==> src/rtl/core_scoreboard.sv <==
// rtl/core_scoreboard.sv - register-hazard scoreboard and issue controller between decode and execute
module core_scoreboard #(
    parameter int MAX_OUTSTANDING = 4
) (
    input  logic        i_clk,
    input  logic        i_rst,
    input  logic        i_issue_valid,
    output logic        o_issue_ready,
    input  logic [4:0]  i_issue_rd_idx,
    input  logic        i_issue_rd_we,
    input  logic [1:0]  i_issue_rd_src,
    input  logic [4:0]  i_issue_rs1_idx,
    input  logic [4:0]  i_issue_rs2_idx,
    input  logic        i_issue_rs1_used,
    input  logic        i_issue_rs2_used,
    input  logic        i_wb_valid,
    input  logic [4:0]  i_wb_rd_idx,
    input  logic        i_flush,
    output logic [31:0] o_pending_mask,
    output logic [4:0]  o_outstanding,
    output logic        o_stall_raw,
    output logic        o_stall_waw,
    output logic        o_stall_csr,
    output logic        o_stall_full,
    output logic [1:0]  o_stall_src,
    output logic        o_wb_err
);

    // rd_src_e encoding of a CSR read result
    localparam logic [1:0] RD_FROM_CSR = 2'd2;
    localparam logic [4:0] MAX_CNT     = 5'(MAX_OUTSTANDING);

    logic [31:0]      pending_q, pending_d;
    logic [31:0][1:0] tags_q, tags_d;
    logic [4:0]       count_q, count_d;
    logic             csr_pending_q, csr_pending_d;
    logic             wb_err_q, wb_err_d;

    logic rs1_hit, rs2_hit;
    logic issue_wr;
    logic raw_cond, waw_cond, csr_cond, full_cond;
    logic issue_ready, stall_show;
    logic issue_fire, wb_hit;

    // Hazard detection and the issue decision, all from pre-writeback state
    always_comb begin
        rs1_hit     = i_issue_rs1_used && (i_issue_rs1_idx != 5'd0) && pending_q[i_issue_rs1_idx];
        rs2_hit     = i_issue_rs2_used && (i_issue_rs2_idx != 5'd0) && pending_q[i_issue_rs2_idx];
        issue_wr    = i_issue_rd_we && (i_issue_rd_idx != 5'd0);
        raw_cond    = rs1_hit || rs2_hit;
        waw_cond    = issue_wr && pending_q[i_issue_rd_idx];
        csr_cond    = csr_pending_q || ((i_issue_rd_src == RD_FROM_CSR) && (count_q != 5'd0));
        full_cond   = issue_wr && (count_q == MAX_CNT);
        issue_ready = !raw_cond && !waw_cond && !csr_cond && !full_cond && !i_flush && !i_rst;
        stall_show  = i_issue_valid && !issue_ready;
        issue_fire  = i_issue_valid && issue_ready && issue_wr;
        wb_hit      = i_wb_valid && (i_wb_rd_idx != 5'd0) && pending_q[i_wb_rd_idx];
    end

    // Stall cause reporting; rs1 wins when both sources are blocked
    always_comb begin
        o_issue_ready = issue_ready;
        o_stall_raw   = stall_show && raw_cond;
        o_stall_waw   = stall_show && waw_cond;
        o_stall_csr   = stall_show && csr_cond;
        o_stall_full  = stall_show && full_cond;
        o_stall_src   = 2'd0;
        if (o_stall_raw) begin
            if (rs1_hit) begin
                o_stall_src = tags_q[i_issue_rs1_idx];
            end else begin
                o_stall_src = tags_q[i_issue_rs2_idx];
            end
        end
    end

    // Next-state: writeback release, then issue allocation, flush overrides both
    always_comb begin
        pending_d     = pending_q;
        tags_d        = tags_q;
        count_d       = count_q;
        csr_pending_d = csr_pending_q;
        wb_err_d      = i_wb_valid && !wb_hit;

        if (wb_hit) begin
            pending_d[i_wb_rd_idx] = 1'b0;
            if (tags_q[i_wb_rd_idx] == RD_FROM_CSR) begin
                csr_pending_d = 1'b0;
            end
        end

        if (issue_fire) begin
            pending_d[i_issue_rd_idx] = 1'b1;
            tags_d[i_issue_rd_idx]    = i_issue_rd_src;
            if (i_issue_rd_src == RD_FROM_CSR) begin
                csr_pending_d = 1'b1;
            end
        end

        case ({issue_fire, wb_hit})
            2'b10:   count_d = count_q + 5'd1;
            2'b01:   count_d = count_q - 5'd1;
            default: count_d = count_q;
        endcase

        if (i_flush) begin
            pending_d     = 32'd0;
            count_d       = 5'd0;
            csr_pending_d = 1'b0;
        end
    end

    // State register with synchronous reset
    always_ff @(posedge i_clk) begin
        if (i_rst) begin
            pending_q     <= 32'd0;
            tags_q        <= '0;
            count_q       <= 5'd0;
            csr_pending_q <= 1'b0;
            wb_err_q      <= 1'b0;
        end else begin
            pending_q     <= pending_d;
            tags_q        <= tags_d;
            count_q       <= count_d;
            csr_pending_q <= csr_pending_d;
            wb_err_q      <= wb_err_d;
        end
    end

    assign o_pending_mask = pending_q;
    assign o_outstanding  = count_q;
    assign o_wb_err       = wb_err_q;

endmodule

==> config.mk <==
export PLATFORM = ihp-sg13g2
export DESIGN_NAME = core_scoreboard
export DESIGN_NICKNAME = d
export VERILOG_FILES = /design/src/rtl/core_scoreboard.sv
export SDC_FILE = /design/constraint.sdc
export NUM_CORES = 1
export LEC_CHECK = 0
export BUFFER_PORTS_ARGS = -buffer_cell sg13g2_buf_2
export CORE_MARGIN = 22
export CORE_UTILIZATION = 29
export DETAILED_ROUTE_END_ITERATION = 6
export SLEW_MARGIN = 20
export SYNTH_ARGS = -nofsm -noshare
export SYNTH_HDL_FRONTEND = slang
export SYNTH_SLANG_ARGS = --single-unit
export TNS_END_PERCENT = 30
==> constraint.sdc <==
create_clock -name i_clk -period 3.7 [get_ports i_clk]
set_input_delay 0.185 -clock i_clk [delete_from_list [all_inputs] [get_ports i_clk]]
set_output_delay 0.185 -clock i_clk [all_outputs]
set_load 0.02 [all_outputs]
* Yosys cells after proc, flatten, opt, wreduce, memory -nomap -nowiden
Cells that the tools add are included.
** Storage, ports and cells
- Bits in registers :: 103
- Bits in latches :: 0
- Memory bits (writable) :: 0
- ROM bits :: 0
- Input port bits :: 30
- Output and inout bits :: 45
- Logic and storage cells :: 124
- Memories kept :: 0
** Cells by class
- $add $sub $neg :: 2
- Multiply operators :: 0
- Divide/modulo/power cells :: 0
- $lt $le $gt $ge :: 6
- Equal/unequal tests :: 5
- Shift-type cells :: 0
- Mux-type cells :: 30
- Bitwise gates (word level) :: 3
- Reduce and logical (&&, ||, !) cells :: 42
** Operators by type and width (count)
- $bwmux 64 :: 1
- $mux 32 :: 2
- $and 32x32->32 :: 1
- $not 32->32 :: 1
- $or 32x32->32 :: 1
- $bmux 2 s5 :: 3
- $logic_and 1x1->1 :: 25
- $reduce_bool 5->1 :: 5
- $lt 5x6->1 const B :: 4
- $bmux 1 s5 :: 4
- $mux 2 :: 6
- $demux 1 s5 :: 2
- $demux 2 s5 :: 1
- $ge 5x1->1 const B :: 2
- $mux 1 :: 10
- $pmux 5 s2 :: 1
- $logic_not 1->1 :: 8
- $eq 2x2->1 const B :: 3
- $add 5x1->5 const B :: 1
- $eq 5x3->1 const B :: 1
- $sub 5x1->5 const B :: 1
- $eq 2x1->1 const B :: 1
- $logic_or 1x1->1 :: 2
- $reduce_bool 2->1 :: 1
- $reduce_or 2->1 :: 1

* Depth between registers and ports, before layout
Gate-level depths: netlist (run 1).
- Depth in word-level cells :: 14
- Gate-level depth with buffers :: 14
- Depth with buffers taken out :: 8

* Least setup slack after synthesis (run 1)
Ideal clock, no wire load.
- Path type :: in2reg
- Start point :: input port i_issue_rs1_idx[0]
- End point :: register tags_q[22] (netlist name)
- Setup time :: 0.122 ns
- Arrival time :: 1.629 ns
- Required time :: 3.578 ns
- Path slack :: 1.949 ns
- Stages on the path :: 12
- Path buffers :: 5
- Cell sequence :: buf_16 -> buf_16 -> mux4_1 -> nand2b_1 -> a221oi_1 -> and2_2 -> buf_8 -> and4_2 -> buf_16 -> buf_16 -> and4_1 -> mux2_1
** Between the ends
- Word-level cells in the longest chain between the ends :: 12
- Elaborated cells on any way between the ends :: 14
- Classes of those cells :: mux: 2; reduce/logical: 12
** Ends and longest elaborated chain
- start: declaration :: RTL line 12 : input logic [4:0] i_issue_rs1_idx,
- $bmux 1 s5 or $reduce_bool 5->1 (tied branches) :: RTL line 47 : rs1_hit = i_issue_rs1_used && (i_issue_rs1_idx != 5'd0) && pending_q[i_issue_rs1_idx];
- $mux 1 (not written as such) or $logic_and 1x1->1 (tied branches) :: RTL line 47
- $logic_and 1x1->1 * :: RTL line 47
- $logic_or 1x1->1 * :: RTL line 50 : raw_cond = rs1_hit || rs2_hit;
- $logic_not 1->1 * :: RTL line 54 : issue_ready = !raw_cond && !waw_cond && !csr_cond && !full_cond && !i_flush && !i_rst;
- $logic_and 1x1->1 * (5 in series) :: RTL line 54
- $logic_and 1x1->1 * (2 in series) :: RTL line 56 : issue_fire = i_issue_valid && issue_ready && issue_wr;
- end signal: assignment :: RTL line 123 : tags_q <= tags_d;
- end: declaration :: RTL line 34 : logic [31:0][1:0] tags_q, tags_d;
Every way passes the cells marked *; elsewhere a longest branch is shown, timed or not. The select of a mux whose other input is x is not followed.
A chain may end at the register's enable or synchronous reset.

* Final worst setup path (run 1)
- Start point :: register pending_q[26] (netlist: o_pending_mask[26])
- End point :: register tags_q[21] (netlist name)
** Between the ends
- Word-level cells in the longest chain between the ends :: 12
- Elaborated cells on any way between the ends :: 19
- Classes of those cells :: mux: 6; reduce/logical: 13
** Ends and longest elaborated chain
- start: declaration :: RTL line 33 : logic [31:0] pending_q, pending_d;
- start signal: assignment :: RTL line 122 : pending_q <= pending_d;
- $bmux 1 s5, on equally long branches :: RTL line 47, 48
- $mux 1, on equally long branches :: RTL line 47, 48
- $logic_and 1x1->1, on equally long branches :: RTL line 47, 48
- $logic_or 1x1->1 :: RTL line 50
- $logic_not 1->1 :: RTL line 54
- $logic_and 1x1->1 * (5 in series) :: RTL line 54
- $logic_and 1x1->1 * (2 in series) :: RTL line 56
Marked as above.

==> out/qor.txt, run 1 <==
WL Metal2 - 17.0 mm
Initial DRT Pass Iterations - 4
Clock latency at the later pin of the worst-skew pair - 310 ps
TritonCTS clock tree - done
Final period utilization - 64.0%
Worst-Margin Slew - 610 ps
Worst hold slack - 76.3 ps
Ports - 75
Compound-Gate Fraction of Synth Area - 6.62%
Minimum clock period - 2370 ps
Starting Density - 29.4%
Yosys warning total - 1
Placed instance count - 865
Synth Instances - 707
DRC - 0
Max cap viols - 0
Slew Limit Headroom - 75.7%
Gr usage total - 6.62%
Largest cells by area after synthesis - dfrbpq_1 35%, mux4_1 20%, mux2_1 12%
Part of the Yosys area used for sequential elements - 35.5%
Post-CTS setup buffer count - 0
Flops & latches, synth - 100
Status - finished, violations left
Cts hold-fix bufs - 0
Crit-path max FO - 8
Crit path arrival time - 2550 ps
Layout cell share with drive strength beyond 1 - 11.1%
Die width - 262 um
Reg-to-Reg End - tags_q[21]
Violated checks - max-fanout violations
Critical path class - reg2reg
Critical path's slowest cell - and4_2
Simple-gate area share of the yosys netlist - 17.1%
Pwr/cell area - 175 nW/um^2
Clock transition at path regs - 30 ps
Mux cell area share after synthesis - 32.4%
Die area - 68800 sq um
GR Overflow Total - 0
TritonCTS Buffers - 17
Metal4 Wirelength - 1.41 mm
Post-synthesis cell type count - 39
Non-filler cells, final - 894
Clock skew - 9.53 ps
Num Clock Sinks - 100
# Taps - 0
CP Launch Point - o_pending_mask[26]
Final setup viols - 0
CP cell instances - mux4_1, mux2_1, nor2_1, nor3_1, nor4_2, and4_2, buf_1, buf_1, buf_1, nand3_1, mux2_1
Placer Congestion - 0.539
CP peak stage delay - 290 ps
Hold Fails Final Rpt - 0
Max VDD drop - 2170 uV
Sum of buffers and inverters on the critical path - 3
P&R area growth vs syn - 11.9%
Crit path launch type - flop
Antenna violations before repair - 0
Nets - 914
Pins over their fanout limit - 1
Worst hold path class - in2reg
Xor and xnor area share after synthesis - 0.210%
Maximum clock insertion buffer count - 2
First-pass GRT wire length - 50.3 mm
WL/cell - 38.6 um
Number of DRC markers in iteration 0 - 378
Root Driver - buf_8
Vias in the first global route - 6274
CP Capture Type - flop
Std-Cell Rows - 57
Fmax - 422 MHz
RR Startpoint - o_pending_mask[26]
# diodes - 0
Syn Std Cell Area - 13800 sq um
Max Slew Vio Count - 0
DIE HEIGHT - 262 um
Number of routed nets with antenna violations - 0
Largest net degree at the start of global routing - 17
Post-Route Utilization - 32.9%
Port bufs - 73
Largest family of logic cells by synthesized area - multiplexers
Setup slack after layout - 1330 ps
Synth area leader - dfrbpq_1
Syn_area_per_cell - 19.5 sq um
Core area - 47000 sq um
CP most frequent cell - buf_1
DRT Wirelength - 34.5 mm
Vias/cell - 6.93
Post-synth top area share - 35.5%
Post-synth top flop - dfrbpq_1
Hpwl dp - 27.5 mm
CP Capture Point - tags_q[21]
Top delay family on crit path - simple AND/OR/NAND/NOR gates
Worst path depth - 11
Via count - 6194
Required time of the critical path - 3880 ps
Unrepaired setup endpoints after global routing - no
Metal3 WL - 16.1 mm
P_leak - 2040 nW
Htree depth - 4
Post-cts resize count - 0
FF-to-FF path depth - 11
Reg2reg setup slack - 1330 ps
Total negative slack - 0 ps
Post-Place Setup Slack - 1090 ps
-- through the flow --
stage / area [sq um] / total power, mW
2_1_floorplan: 14500 / 1.68
3_3_place_gp: 14600 / 1.71
3_5_place_dp: 14600 / 1.71
4_1_cts: 15500 / 2.70
5_1_grt: 15500 / 2.76
6_report: 15500 / 2.70
-- metal layers --
| metal | global-route usage, % | part of all wire, % |
|---|---|---|
| Metal4 | 0.126 | 4.1 |
| Metal2 | 15.9 | 49 |
| Metal5 | 0 | 0.046 |
| Metal3 | 10.9 | 47 |
-- report_power, final --
part,internal (mW),total [mW],switching [mW]
Combinational,0.120,0.236,0.116
Clock,0.657,0.996,0.337
Sequential,1.46,1.46,0.000700
Total,2.24,2.70,0.454
-- cell type report --
type	instances	area (sq um)
inverter	14	79.8
fill	3029	31500
clock inverter	12	65.3
sequential	100	4900
timing repair buffer	141	1160
clock buffer	17	749
multi-input combinational	509	7770
tie	101	733
-- cell families (layout without fill, tap and decap cells) --
group                  after synthesis  count (layout)
XOR/XNOR                             2               2
AO/OA/AOI/OAI                       96              96
buffers and inverters               96             184
multiplexers                       166             166
other                                2             101
AND/OR/NAND/NOR                    245             245
flip-flops                         100             100
-- state kept, by name (all words and copies together), names as in the netlist --
| signal | count |
|---|---|
| tags_q | 62 |
| csr_pending_q | 1 |
| o_pending_mask | 31 |
| o_wb_err | 1 |
| o_outstanding | 5 |
-- cells in the mapped netlist, types with 2 or more instances --
cell type,number
nor2b_1,82
nor2_1,20
mux2_1,93
nand2_1,12
a21oi_1,40
and4_1,9
buf_2,15
mux4_1,73
buf_1,44
o21ai_1,41
or2_1,5
nor4_1,6
or4_1,5
nand4_1,15
a22oi_1,10
nor3_1,6
and2_1,9
nor2_2,2
and3_1,2
a221oi_1,4
inv_1,12
dfrbpq_1,100
inv_2,2
or3_1,3
nand2b_1,22
buf_16,6
nand3_1,35
buf_8,8
nand3b_1,7
xnor2_1,2
buf_4,9
-- worst min-delay path by stage --
stage | start | endpoint | slack, ps | depth (start not counted)
finish | i_wb_valid | o_wb_err | 80 | 2
global route | i_wb_valid | o_wb_err | 40 | 2
CTS | i_wb_valid | o_wb_err | 60 | 2
detailed placement | csr_pending_q | csr_pending_q | 310 | 2
global placement | csr_pending_q | csr_pending_q | 310 | 2
floorplan | csr_pending_q | csr_pending_q | 280 | 2
-- cells in the final DEF (no fill, tap or decap), types with 22 or more instances in the layout --
master and n:
a21oi_1 40, buf_1 68, buf_2 73, dfrbpq_1 100, inv_1 24, mux2_1 93
mux4_1 73, nand2b_1 22, nand3_1 35, nor2b_1 82, o21ai_1 41, tiehi 100
Note: power is estimated with default switching activity, not from simulation.
==> run 2, diff against run 1 <==
- clock period: 3.7 -> 1.9 ns (I/O delays scaled with it)
==> out/qor.txt, run 2 (synthesized netlist as in run 1, its figures left out) <==
Status - finished, violations left
Violated checks - max-fanout violations
Nets - 1002
Final period utilization - 98.1%
Initial DRT Pass Iterations - 5
Die width - 262 um
Unrepaired setup endpoints after global routing - yes
WL/cell - 36.0 um
FF-to-FF path depth - 12
TritonCTS Buffers - 17
Biggest register - tags_q
Largest net degree at the start of global routing - 17
Worst hold slack - 122 ps
Switch share - 17.1%
Post-Place Setup Slack - -84.9 ps
Pwr/cell area - 317 nW/um^2
DRC - 0
Max cap viols - 0
Internal - 4.39 mW
Vias in the first global route - 6651
Most frequent cells in the layout - 100 x tiehi, 98 x buf_2, 93 x mux2_1, 85 x buf_1, 82 x nor2b_1
Gate power share - 9.3%
Via count - 6535
Area used by multi-input combinational logic - 7840 sq um
Minimum clock period - 1860 ps
Final setup viols - 0
Antenna violations before repair - 0
Hold Fails Final Rpt - 0
Number of routed nets with antenna violations - 0
FF+latch area - 4930 sq um
Flop pwr share - 53.9%
Core area - 47000 sq um
Fillcell total - 2964
Clock skew - 8.15 ps
Worst-Margin Slew - 473 ps
Layout cell share with drive strength beyond 1 - 20.3%
DRT Wirelength - 35.3 mm
P_leak - 1980 nW
DIE HEIGHT - 262 um
Crit-path max FO - 8
Port bufs - 73
Starting Density - 29.4%
Ports - 75
P&R area growth vs syn - 20.9%
Fmax - 537 MHz
# Taps - 0
Gr usage total - 6.74%
Non-filler cells, final - 982
Std-Cell Rows - 57
Clock transition at path regs - 30 ps
Number of DRC markers in iteration 0 - 425
Num Clock Sinks - 100
WHS Path Cells - 4
Vias/cell - 6.65
CP Capture Type - flop
Placed instance count - 947
Required time of the critical path - 2080 ps
GR Overflow Total - 0
Worst hold path class - in2reg
Total Power - 5.30 mW
Cell area after layout - 16700 sq um
Max Slew Vio Count - 0
Max reg flops - 62
Clock latency at the later pin of the worst-skew pair - 300 ps
Crit path arrival time - 2040 ps
Hpwl dp - 28.5 mm
Sw power - 0.908 mW
Htree depth - 4
Post-DP Area - 15500 sq um
Reg2reg setup slack - 40 ps
TritonCTS clock tree - done
Pins over their fanout limit - 1
Root Driver - buf_8
Crit path launch type - flop
# diodes - 0
Critical path class - reg2reg
Setup slack after layout - 36.9 ps
Commonest non-fill, non-tap cell in the layout - tiehi
First-pass GRT wire length - 51.8 mm
Slew Limit Headroom - 81.1%
Clk pwr share - 36.8%
Die area - 68800 sq um
Max VDD drop - 6920 uV
Maximum clock insertion buffer count - 2
Placer Congestion - 0.527
[run 2: metal layers]
layer   global-route usage (%)  wire length (um)
Metal2                    16.1             17300
Metal5                       0                30
Metal3                    11.2             16400
Metal4                  0.0696              1520
[run 2: timing repair]
item                                   CTS  global route
cloned                                   0             0
setup buffers                            1             5
gates resized for setup                 27            33
hold buffers                             2             0
endpoints found under the hold margin    2             0
pin swaps                                6            10
setup endpoints to repair               68            90
[run 2: worst max-delay path, cell delays in order, from the launching register on]
cell,delay (ps)
dfrbpq_2,200
buf_8,80
mux4_1,190
mux2_1,140
nor2_2,70
a21oi_2,50
o21ai_1,170
and4_2,250
buf_8,100
buf_8,70
nand3_1,140
buf_4,140
mux2_1,130
[run 2: worst paths after layout]
path                                    startpoint          endpoint
worst max register to register  o_pending_mask[17]        tags_q[20]
worst max-delay path            o_pending_mask[17]        tags_q[20]
worst min-delay path                       i_flush  o_outstanding[3]
worst min register to register       csr_pending_q     csr_pending_q
[run 2: power groups by stage]
stage	combinational, mW	sequential (mW)	clock [mW]
after floorplan	0.384	2.88	0
after global placement	0.465	2.88	0
after detailed placement	0.469	2.88	0
after CTS	0.476	2.85	1.97
after global routing	0.517	2.85	2.05
final	0.491	2.85	1.95
[run 2: area by class of cell]
class	instances	share of cell area [%]
multi-input combinational	509	46.9
inverter	14	0.478
sequential	100	29.5
clock buffer	17	4.49
clock inverter	12	0.391
tie	101	4.39
timing repair buffer	229	13.8
[run 2: through the flow]
stage,util [%],TNS (ps)
floorplan,-,0
global placement,33.0,-2330
detailed placement,33.0,-2190
CTS,35.2,0
global route,35.6,-923
finish,35.6,0
==> run 3, diff against run 2 <==
- RECOVER_POWER: not set -> 25
- clock period: 1.9 -> 2.09 ns (I/O delays scaled with it)
==> out/qor.txt, run 3 (synthesized netlist as in run 1, its figures left out) <==
Worst hold path class - in2reg
Clk pwr share - 36.9%
Max reg flops - 62
Core area - 47000 sq um
Gate power share - 9.1%
Vias in the first global route - 6449
Most frequent cells in the layout - 120 x buf_1, 100 x dfrbpq_1, 100 x tiehi, 93 x mux2_1, 82 x nor2b_1
Crit-path max FO - 6
Nets - 961
# diodes - 0
Crit path arrival time - 1830 ps
Final setup viols - 0
Die width - 262 um
DRC - 0
DRT Wirelength - 34.8 mm
CP Capture Point - o_stall_src[1]
Required time of the critical path - 1990 ps
DIE HEIGHT - 262 um
TritonCTS Buffers - 17
Worst path depth - 10
Largest net degree at the start of global routing - 17
Reg-to-Reg End - tags_q[37]
Max cap viols - 0
Placer Congestion - 0.526
Antenna violations before repair - 0
Commonest non-fill, non-tap cell in the layout - buf_1
Clock transition at path regs - 30 ps
Worst-Margin Slew - 540 ps
CP Launch Point - o_pending_mask[26]
Max VDD drop - 5910 uV
Maximum clock insertion buffer count - 2
Via count - 6359
Minimum clock period - 1930 ps
Top delay family on crit path - simple AND/OR/NAND/NOR gates
Vias/cell - 6.76
Pwr/cell area - 302 nW/um^2
GR Overflow Total - 0
Slew Limit Headroom - 78.5%
Status - finished, violations left
P_leak - 2020 nW
Biggest register - tags_q
Hold Fails Final Rpt - 0
Non-filler cells, final - 941
Die area - 68800 sq um
Layout cell share with drive strength beyond 1 - 10.1%
TritonCTS clock tree - done
CP peak stage delay - 200 ps
Crit path launch type - flop
Gr usage total - 6.77%
Total negative slack - 0 ps
Initial DRT Pass Iterations - 4
CP most frequent cell - nand2_1
Std-Cell Rows - 57
Sw power - 0.817 mW
Flop pwr share - 54.0%
FF-to-FF path depth - 11
Reg2reg setup slack - 160 ps
Switch share - 17.0%
Internal - 3.98 mW
Sum of buffers and inverters on the critical path - 2
Starting Density - 29.4%
Number of routed nets with antenna violations - 0
Max Slew Vio Count - 0
Final period utilization - 92.4%
RR Startpoint - o_pending_mask[26]
Number of DRC markers in iteration 0 - 431
Ports - 75
Htree depth - 4
Hpwl dp - 28.1 mm
Clock latency at the later pin of the worst-skew pair - 320 ps
Root Driver - buf_8
WL/cell - 37.0 um
Placed instance count - 910
CP Capture Type - primary output
Post-CTS setup buffer count - 0
Port bufs - 73
Clock skew - 14.2 ps
Violated checks - max-fanout violations
Critical path's slowest cell - dfrbpq_1
CP cell instances - buf_1, mux2_1, nor3_1, nor4_1, a221oi_1, and2_2, nand2_1, nand2_1, nor2_2, buf_2
Critical path class - reg2out
Pins over their fanout limit - 1
Fmax - 518 MHz
P&R area growth vs syn - 15.2%
Num Clock Sinks - 100
Unrepaired setup endpoints after global routing - no
First-pass GRT wire length - 51.4 mm
# Taps - 0
-- run 3: worst register-to-register path, stage by stage, from the launching register on --
cell	delay [ps]
dfrbpq_1	190
buf_1	140
mux2_1	160
nor3_1	120
nor4_1	80
a221oi_1	90
and2_2	170
and4_2	260
buf_8	110
buf_2	110
nand3_1	190
mux2_1	190
-- run 3: timing repair --
| action | in CTS | in global routing |
|---|---|---|
| hold buffers | 2 | 0 |
| endpoints found under the hold margin | 2 | 0 |
| endpoints found under the setup margin | 1 | 1 |
| gates resized for setup | 1 | 2 |
-- run 3: final cells by class --
type	instances	area (sq um)
clock inverters	12	65.3
tie cells	101	733
flip-flops and latches	100	4900
fillers	3029	31000
clock buffers	17	749
repair buffers	188	1600
multi-input cells	509	7790
inverters	14	79.8
-- run 3: power groups by stage --
stage                     clock network, mW  logic, mW  registers, mW
after floorplan                           0      0.349           2.62
after global placement                    0      0.423           2.62
after detailed placement                  0      0.425           2.62
after CTS                              1.80      0.429           2.59
after global routing                   1.87      0.459           2.59
final                                  1.77      0.436           2.59
-- run 3: metrics by stage --
stage / util (%) / instance area [sq um] / total power, mW / hold slack (ps) / setup WS (ps)
after floorplan: - / 14500 / 2.97 / 200 / 405
after global placement: 32.2 / 15100 / 3.04 / 291 / 135
final: 33.9 / 15900 / 4.80 / 120 / 158
after CTS: 34.0 / 16000 / 4.82 / 97.2 / 85.3
after detailed placement: 32.2 / 15100 / 3.04 / 292 / 77.3
after global routing: 33.9 / 15900 / 4.93 / 113 / 8.83
-- run 3: worst min-delay path by stage --
stage | start | slack (ps) | endpoint | depth (start not counted)
floorplan | i_wb_valid | 200 | o_wb_err | 1
finish | i_flush | 120 | o_outstanding[4] | 4
global route | i_flush | 110 | o_outstanding[4] | 4
CTS | i_flush | 100 | o_outstanding[4] | 4
global placement | i_wb_valid | 290 | o_wb_err | 2
detailed placement | i_wb_valid | 290 | o_wb_err | 2
-- run 3: layer usage --
metal   routed length, um  global-route usage, %  vias to the layer above
Metal4               1390                 0.0190                        2
Metal1                  -                      -                     3137
Metal5                  5                      0                        -
Metal3              16400                   11.5                      235
Metal2              17000                   16.0                     2985
